[src/rtl/serial_add_pkg.sv]
// Shared definitions for the bit-serial adder controller.
package serial_add_pkg;

   localparam int unsigned DEFAULT_WIDTH = 8;

   // FSM encoding; the spare code 2'b11 is treated as IDLE by the controller.
   typedef enum logic [1:0] {
      IDLE = 2'b00,
      RUN  = 2'b01,
      DONE = 2'b10
   } state_t;

endpackage

[src/rtl/serial_add_ctrl_if.sv]
// Requester-side handshake and operand/result bus of the serial adder.
interface serial_add_ctrl_if
   import serial_add_pkg::*;
#(
   parameter int unsigned WIDTH = DEFAULT_WIDTH
);

   logic             start;
   logic [WIDTH-1:0] a;
   logic [WIDTH-1:0] b;
   logic             cin;
   logic             busy;
   logic             done;
   logic [WIDTH-1:0] sum;
   logic             cout;

   modport master (output start, a, b, cin, input busy, done, sum, cout);
   modport slave  (input start, a, b, cin, output busy, done, sum, cout);

endinterface

[src/rtl/fa_cell.sv]
// One-bit combinational full adder shared by every bit position.
module fa_cell (
   input  logic x,
   input  logic y,
   input  logic z,
   output logic sum,
   output logic carry
);

   // Sum is odd parity, carry is the majority of the three inputs.
   assign sum   = x ^ y ^ z;
   assign carry = (x & y) | (x & z) | (y & z);

endmodule

[src/rtl/serial_add_ctrl.sv]
// Bit-serial adder: one full-adder cell stepped over WIDTH cycles, LSB first.
module serial_add_ctrl
   import serial_add_pkg::*;
#(
   parameter int unsigned WIDTH = DEFAULT_WIDTH
) (
   input  logic           clk,
   input  logic           rst,
   serial_add_ctrl_if.slave bus
);

   localparam int unsigned   CNT_W = $clog2(WIDTH);
   localparam logic [CNT_W-1:0] LAST = CNT_W'(WIDTH - 1);

   state_t           state;
   logic [WIDTH-1:0] a_sr;
   logic [WIDTH-1:0] b_sr;
   logic [WIDTH-1:0] s_sr;
   logic             carry;
   logic [CNT_W-1:0] cnt;
   logic             busy_q;
   logic             done_q;
   logic [WIDTH-1:0] sum_q;
   logic             cout_q;
   logic             cell_sum;
   logic             cell_carry;

   fa_cell u_fa (
      .x     (a_sr[0]),
      .y     (b_sr[0]),
      .z     (carry),
      .sum   (cell_sum),
      .carry (cell_carry)
   );

   // FSM, operand/result shifters, carry flop and registered outputs.
   always_ff @(posedge clk or posedge rst) begin
      if (rst) begin
         state  <= IDLE;
         a_sr   <= '0;
         b_sr   <= '0;
         s_sr   <= '0;
         carry  <= 1'b0;
         cnt    <= '0;
         busy_q <= 1'b0;
         done_q <= 1'b0;
         sum_q  <= '0;
         cout_q <= 1'b0;
      end else begin
         done_q <= 1'b0;
         case (state)
            RUN: begin
               a_sr  <= a_sr >> 1;
               b_sr  <= b_sr >> 1;
               s_sr  <= {cell_sum, s_sr[WIDTH-1:1]};
               carry <= cell_carry;
               cnt   <= cnt + CNT_W'(1);
               if (cnt == LAST) begin
                  sum_q  <= {cell_sum, s_sr[WIDTH-1:1]};
                  cout_q <= cell_carry;
                  done_q <= 1'b1;
                  busy_q <= 1'b0;
                  state  <= DONE;
               end
            end
            // IDLE, DONE and the spare code all accept a new request.
            default: begin
               if (bus.start) begin
                  a_sr   <= bus.a;
                  b_sr   <= bus.b;
                  carry  <= bus.cin;
                  cnt    <= '0;
                  busy_q <= 1'b1;
                  state  <= RUN;
               end else begin
                  state  <= IDLE;
               end
            end
         endcase
      end
   end

   assign bus.busy = busy_q;
   assign bus.done = done_q;
   assign bus.sum  = sum_q;
   assign bus.cout = cout_q;

endmodule

[src/flat_wrapper.sv]
// flat-port wrapper written by rule: the top's interface ports become plain ports
module serial_add_ctrl_flat import serial_add_pkg::*;
#(
   parameter int unsigned WIDTH = DEFAULT_WIDTH
)
  (clk, rst, bus_start, bus_a, bus_b, bus_cin, bus_busy, bus_done, bus_sum, bus_cout);
  serial_add_ctrl_if #(.WIDTH(WIDTH)) bus_i ();
  input  logic clk;
  input  logic rst;
  input wire logic [$bits(bus_i.start)-1:0] bus_start;
  input wire logic [$bits(bus_i.a)-1:0] bus_a;
  input wire logic [$bits(bus_i.b)-1:0] bus_b;
  input wire logic [$bits(bus_i.cin)-1:0] bus_cin;
  output wire logic [$bits(bus_i.busy)-1:0] bus_busy;
  output wire logic [$bits(bus_i.done)-1:0] bus_done;
  output wire logic [$bits(bus_i.sum)-1:0] bus_sum;
  output wire logic [$bits(bus_i.cout)-1:0] bus_cout;
  assign bus_i.start = bus_start;
  assign bus_i.a = bus_a;
  assign bus_i.b = bus_b;
  assign bus_i.cin = bus_cin;
  assign bus_busy = bus_i.busy;
  assign bus_done = bus_i.done;
  assign bus_sum = bus_i.sum;
  assign bus_cout = bus_i.cout;
  serial_add_ctrl #(.WIDTH(WIDTH)) u_core (.clk(clk), .rst(rst), .bus(bus_i));
endmodule
[config.mk]
export PLATFORM = asap7
export DESIGN_NAME = serial_add_ctrl_flat
export DESIGN_NICKNAME = d
export VERILOG_FILES = /design/src/rtl/serial_add_pkg.sv /design/src/rtl/serial_add_ctrl_if.sv /design/src/rtl/fa_cell.sv /design/src/rtl/serial_add_ctrl.sv /design/src/flat_wrapper.sv
export SDC_FILE = /design/constraint.sdc
export NUM_CORES = 1
export LEC_CHECK = 0
export BUFFER_PORTS_ARGS = -buffer_cell BUFx4_ASAP7_75t_R
export CORE_MARGIN = 3
export CORE_UTILIZATION = 57
export CORNER = BC
export DETAILED_ROUTE_END_ITERATION = 7
export HOLD_SLACK_MARGIN = 2.0
export PLACE_DENSITY = 0.8
export SLEW_MARGIN = 20
export SYNTH_ARGS = -nofsm -noshare
export SYNTH_HDL_FRONTEND = slang
export SYNTH_SLANG_ARGS = --single-unit
export TNS_END_PERCENT = 5
[constraint.sdc]
# times in ps, capacitances in fF
create_clock -name clk -period 160 [get_ports clk]
set_input_delay 8 -clock clk [delete_from_list [all_inputs] [get_ports clk]]
set_output_delay 8 -clock clk [all_outputs]
set_load 3 [all_outputs]
==> flow_summary.ini, run 1 <==
[sta]
fin_setup_tns_ps = 0
clock_skew_ps = 3.38
setup_viol = 0
tightestPinTransition_ps = 86.8
slew_headroom_pct = 72.9
fmax_ghz = 6.36
setup_ws_ps = 2.83
hold_viol = 0
finalMaxSlewViolations = 0
rsz0062_at_grt = yes
timing.hold.ws_ps = 7.54
post-route-period-util_pct = 98.2
final.min_clock_period_ps = 157

[logic_synthesis]
syn-instance-count = 199
syn_area_per_cell_um2 = 0.150
syn_area_um2 = 29.8
synth-xor-area-share_pct = 0
synth.area.top_cells = DFFASRHQNx1, OA21x2, AO221x1
synthAdderAreaFrac_pct = 0.684
ys_seq_area_share_pct = 50.8
yosysWarnings = 1
synth_compound_area_share_pct = 25.1
synth_top_area_share_pct = 50.8
synth-simple-area-share_pct = 11.8
synth_comb_area_leader = compound AO/OA/AOI/OAI gates
synth.distinct_cells = 24
synth-seq-cells = 40
synth_top_cell_by_area = DFFASRHQNx1

[setup_path]
crit_path_end_kind = flop
required_ps = 187
r2r-end = u_core.bus.sum[1]$_DFFE_PP0P_
cp-start-kind = flop
reg2reg_from = u_core.cnt[1]$_DFFE_PP0P_
worstPathMaxFanout = 12
ff2ff_path_depth = 3
worstSetupPathType = reg -> reg
r2r_setup_slack_ps = 3
crit_arrival_ps = 184

[global_route]
grt_pass1_wl_um = 915
grtUsageTotal_pct = 3.96
grt_max_degree = 41
grt_pass1_vias = 1873
overflow = 0

[layout]
nets = 310
design_area_um2 = 37.8
finalNonFillerCells = 340
num_antenna_cells = 0
area_growth_syn_to_layout_pct = 26.6
drive_gt1_share_pct = 39.3
finish.utilization_pct = 77.9

[drt]
drt_iter0_drc = 77
wl_m3_um = 256
wl_m4_um = 69
wl_um = 564
drt-m2-wl_um = 202
via_per_inst = 6.17
num_vias = 2099
first_pass_iters = 4
drcViolationCount = 0
wl_per_cell_um = 1.66
postRouteAntennaNets = 0

[place]
hpwl_um = 410
gp_congestion = 0.537
place_inst = 312
placed_cell_area_um2 = 35.5
dp_slack_ps = 8.01
portBuffers = 30

[floorplan]
num_rows = 25
core_um2 = 48.5
die_height_um = 13.2
io_pins = 31
die_area_um2 = 175
initial_utilization_pct = 61.5
die_x_um = 13.2

[power]
p_leak_nw = 17.3
ir_drop_mv = 10.5
p_per_area_nw_per_um2 = 53000
finalPower_mw = 2.00

[cts]
clock_latency_ps = 40
numCtsBuffers = 5
cts_tree = done
clock_sinks = 40
clockBufferDepth = 2
cts_max_level = 2
post_cts.repair.setup_buffers = 0
cts_root_buf = BUFx2
path_clk_slew_ps = 28

[worst_hold_path]
hp-class = in -> async

[flow_run]
drv_cap = 0

[run_status]
status = finished, final reports clean
per-layer routing:
metal	share of wire (%)	track usage (%)	up-vias
M1	-	-	805
M2	36	8.78	1125
M3	45	6.99	146
M4	12	1.87	23
M5	6.2	1.79	0
M6	0	0	0
M7	0	0	-
layout by cell type (no fill, tap or decap), drive strengths merged:
cell type / synthesis / final
AND3: 3 / 3
AND4: 2 / 2
AO21: 9 / 9
AO221: 14 / 14
AO31: 3 / 3
AOI21: 1 / 1
BUF: 15 / 65
DFFASRHQN: 40 / 40
FA: 1 / 1
INV: 44 / 46
NAND2: 4 / 4
NOR2: 16 / 16
OA21: 31 / 31
OA211: 2 / 2
OA31: 2 / 2
OR2: 2 / 2
OR5: 9 / 9
TIEHI: 1 / 40
layout make-up:
class	instances	area [um2]
flip-flops and latches	40	15.2
multi-input cells	99	11.2
fillers	228	10.7
repair buffers	59	5.42
inverters	44	2.00
tie cells	40	1.75
well taps	50	1.46
clock buffers	6	0.598
clock inverters	2	0.160
state kept, by name (all words and copies together) (netlist names):
| name | count |
|---|---|
| u_core.a_sr | 8 |
| u_core.b_sr | 8 |
| u_core.bus.sum | 8 |
| u_core.s_sr | 7 |
| u_core.cnt | 3 |
| u_core.state | 2 |
| u_core.bus.busy | 1 |
| u_core.bus.cout | 1 |
| u_core.bus.done | 1 |
| u_core.carry | 1 |
Yosys cell counts, drive strengths merged:
cell type	instances
AND3	3
AND4	2
AO21	9
AO221	14
AO31	3
AOI21	1
BUF	15
DFFASRHQN	40
FA	1
INV	44
NAND2	4
NOR2	16
OA21	31
OA211	2
OA31	2
OR2	2
OR5	9
TIEHI	1
power breakdown:
part / switching [mW] / internal, mW
clock network: 0.131 / 0.0925
registers: 0.109 / 0.651
logic: 0.477 / 0.541
critical path, cell delays in order, from the launching register on:
cell and delay (ps):
DFFASRHQNx1 57, NOR2x1 18, AND4x2 44, OA21x2 22
kinds of logic (layout without fill, tap and decap cells):
group	after synthesis	after routing
AO/OA/AOI/OAI	62	62
buffers and inverters	59	111
flip-flops	40	40
AND/OR/NAND/NOR	36	36
adder cells (fa/ha/maj)	1	1
other	1	40
repair_timing:
action                                  CTS  global route
endpoints found under the setup margin    0             6
endpoints found under the hold margin    57             0
hold buffers                             20             0
resized for setup                         0             2
worst max path at each step:
| stage | to | slack, ps | start | cells past startpoint |
|---|---|---|---|---|
| after floorplan | u_core.bus.sum[7]$_DFFE_PP0P_ | 17 | u_core.b_sr[0]$_DFFE_PP0P_ | 5 |
| after global placement | u_core.bus.sum[0]$_DFFE_PP0P_ | 10 | u_core.cnt[1]$_DFFE_PP0P_ | 3 |
| after detailed placement | u_core.cnt[1]$_DFFE_PP0P_ | 8 | u_core.state[1]$_DFFE_PP0P_ | 4 |
| after CTS | u_core.bus.sum[1]$_DFFE_PP0P_ | 3 | u_core.cnt[1]$_DFFE_PP0P_ | 3 |
| after global routing | u_core.bus.sum[1]$_DFFE_PP0P_ | -1 | u_core.cnt[1]$_DFFE_PP0P_ | 3 |
| final | u_core.bus.sum[1]$_DFFE_PP0P_ | 3 | u_core.cnt[1]$_DFFE_PP0P_ | 3 |
Note: power is estimated with default switching activity, not from simulation.
==> inputs of run 2 (changes only) <==
MAX_ROUTING_LAYER = M5   (was default)
==> run 2 against run 1 <==
Sequential share of layout area grew 0.20 points. Total power is 1.9% lower. Maximum frequency down 1.0%. Flip-flop and latch count unchanged. Hold slack worse by 2.4 ps. Cell count stayed put. Clock-buffer cell count fell by 1. Critical path type unchanged.
==> flow_summary.ini, run 2 (same netlist as run 1, synthesis figures left out) <==
[run_status]
status = finished, final reports clean

[global_route]
grtUsagem2_pct = 8.86
grtUsagem4_pct = 1.89
top_usage_layer = M2
grt_pass1_wl_um = 943
grt_max_degree = 41
overflow = 0
grt_pass1_vias = 1938
gr-usage-m3_pct = 7.28
grtUsageTotal_pct = 5.29

[layout]
drive_gt1_share_pct = 39.0
layout_common_cells = INVx1, DFFASRHQNx1, TIEHIx1
finish.utilization_pct = 77.5
seq_area_um2 = 15.2
multi_input_area_um2 = 11.2
nets = 310
fill_cells = 248
area_growth_syn_to_layout_pct = 26.0
num_antenna_cells = 0
design_area_um2 = 37.6
final_common_cell = INVx1

[power]
p_leak_nw = 17.1
p_sw_mw = 0.718
ir_drop_mv = 10.4
switching_share_pct = 36.6
pwr-share-comb_pct = 52.0
sequentialPowerShare_pct = 38.6
finalPower_mw = 1.96
p_per_area_nw_per_um2 = 52200
p_int_mw = 1.24
p_clk_share_pct = 9.4

[drt]
wl_um = 574
drt_iter0_drc = 132
via_per_inst = 6.20
first_pass_iters = 4
drcViolationCount = 0
wl_per_cell_um = 1.69
num_vias = 2108
postRouteAntennaNets = 0

[setup_path]
reg2reg_from = u_core.cnt[1]$_DFFE_PP0P_
crit_arrival_ps = 186
required_ps = 187
crit_path_start = u_core.cnt[1]$_DFFE_PP0P_
worstPathMaxFanout = 12
cp_cell_sequence = NOR2x1, AND4x2, OA21x2
crit_path_end_kind = flop
worstSetupPathType = reg -> reg
crit_slowest_cell = DFFASRHQNx1
slowest_delay_ps = 57
cp-start-kind = flop

[sta]
rsz0062_at_grt = yes
clock_skew_ps = 3.90
slew_headroom_pct = 70.4
fmax_ghz = 6.30
finalMaxSlewViolations = 0
setup_viol = 0
timing.hold.ws_ps = 5.14
tightestPinTransition_ps = 94.8
final.min_clock_period_ps = 159
fin_setup_tns_ps = 0
hold_viol = 0
post-route-period-util_pct = 99.3

[place]
portBuffers = 30
placed_cell_area_um2 = 35.5
hpwl_um = 418
gp_congestion = 0.571

[cts]
clock_latency_ps = 40
cts_max_level = 2
cts_root_buf = BUFx2
cts_tree = done
numCtsBuffers = 5
clock_sinks = 40
path_clk_slew_ps = 29
clockBufferDepth = 2
post_cts.repair.setup_buffers = 0

[floorplan]
core_um2 = 48.5
initial_utilization_pct = 61.5
num_rows = 25
die_height_um = 13.2
die_x_um = 13.2
io_pins = 31
die_area_um2 = 175

[flow_run]
drv_cap = 0

[worst_hold_path]
hp-class = in -> async
[run 2: cell count changes in the layout (fill, tap and decap cells not counted)]
cell	delta
INVx3	+2
INVx1	+1
BUFx12	-1
INVx2	-1
INVx4	-1
[run 2: power groups by stage]
stage          sequential (mW)  combinational [mW]  clock, mW
2_1_floorplan            0.758               0.866          0
3_3_place_gp             0.767               0.998          0
3_5_place_dp             0.769                1.01          0
4_1_cts                  0.757                1.02      0.186
5_1_grt                  0.767                1.07      0.197
6_report                 0.758                1.02      0.185
[run 2: stage by stage]
stage	worst slack [ps]	instances
floorplan	17.2	238
global placement	10.4	312
detailed placement	6.87	312
CTS	2.31	340
global route	-1.11	340
finish	1.18	340
[run 2: critical path, delay by kind of cell, from the launching register on]
| kind | cells | cell delay (ps) |
|---|---|---|
| AO/OA/AOI/OAI | 1 | 22 |
| flip-flops | 1 | 57 |
| AND/OR/NAND/NOR | 2 | 62 |
[run 2: worst paths after layout]
kind,depth (start not counted),to,slack (ps)
worst max register to register,3,u_core.bus.sum[1]$_DFFE_PP0P_,1
max in group asynchronous,4,u_core.s_sr[4]$_DFFE_PP0P_,124
worst min-delay path,4,u_core.b_sr[3]$_DFFE_PP0P_,5
worst max-delay path,3,u_core.bus.sum[1]$_DFFE_PP0P_,1
min in group clk,4,u_core.a_sr[2]$_DFFE_PP0P_,8
worst min register to register,1,u_core.bus.busy$_DFFE_PP0P_,40
[run 2: what timing repair did]
action / in CTS / in global routing
setup endpoints to repair: 0 / 3
hold endpoints to repair: 57 / 0
hold buffers: 20 / 0
resized for setup: 0 / 1
[run 2: final cells by class]
class                      count  share of cell area (%)
sequential                    40                    40.4
multi-input combinational     99                    29.8
timing repair buffer          59                    14.4
inverter                      44                    5.28
tie                           40                    4.66
tap                           50                    3.88
clock buffer                   5                   0.970
clock inverter                 3                   0.582
[run 2: metal layers]
layer,wire [um],share of wire [%]
M2,205,36
M3,265,46
M4,66,11
M5,37,6.4
M6,0,0
M7,0,0
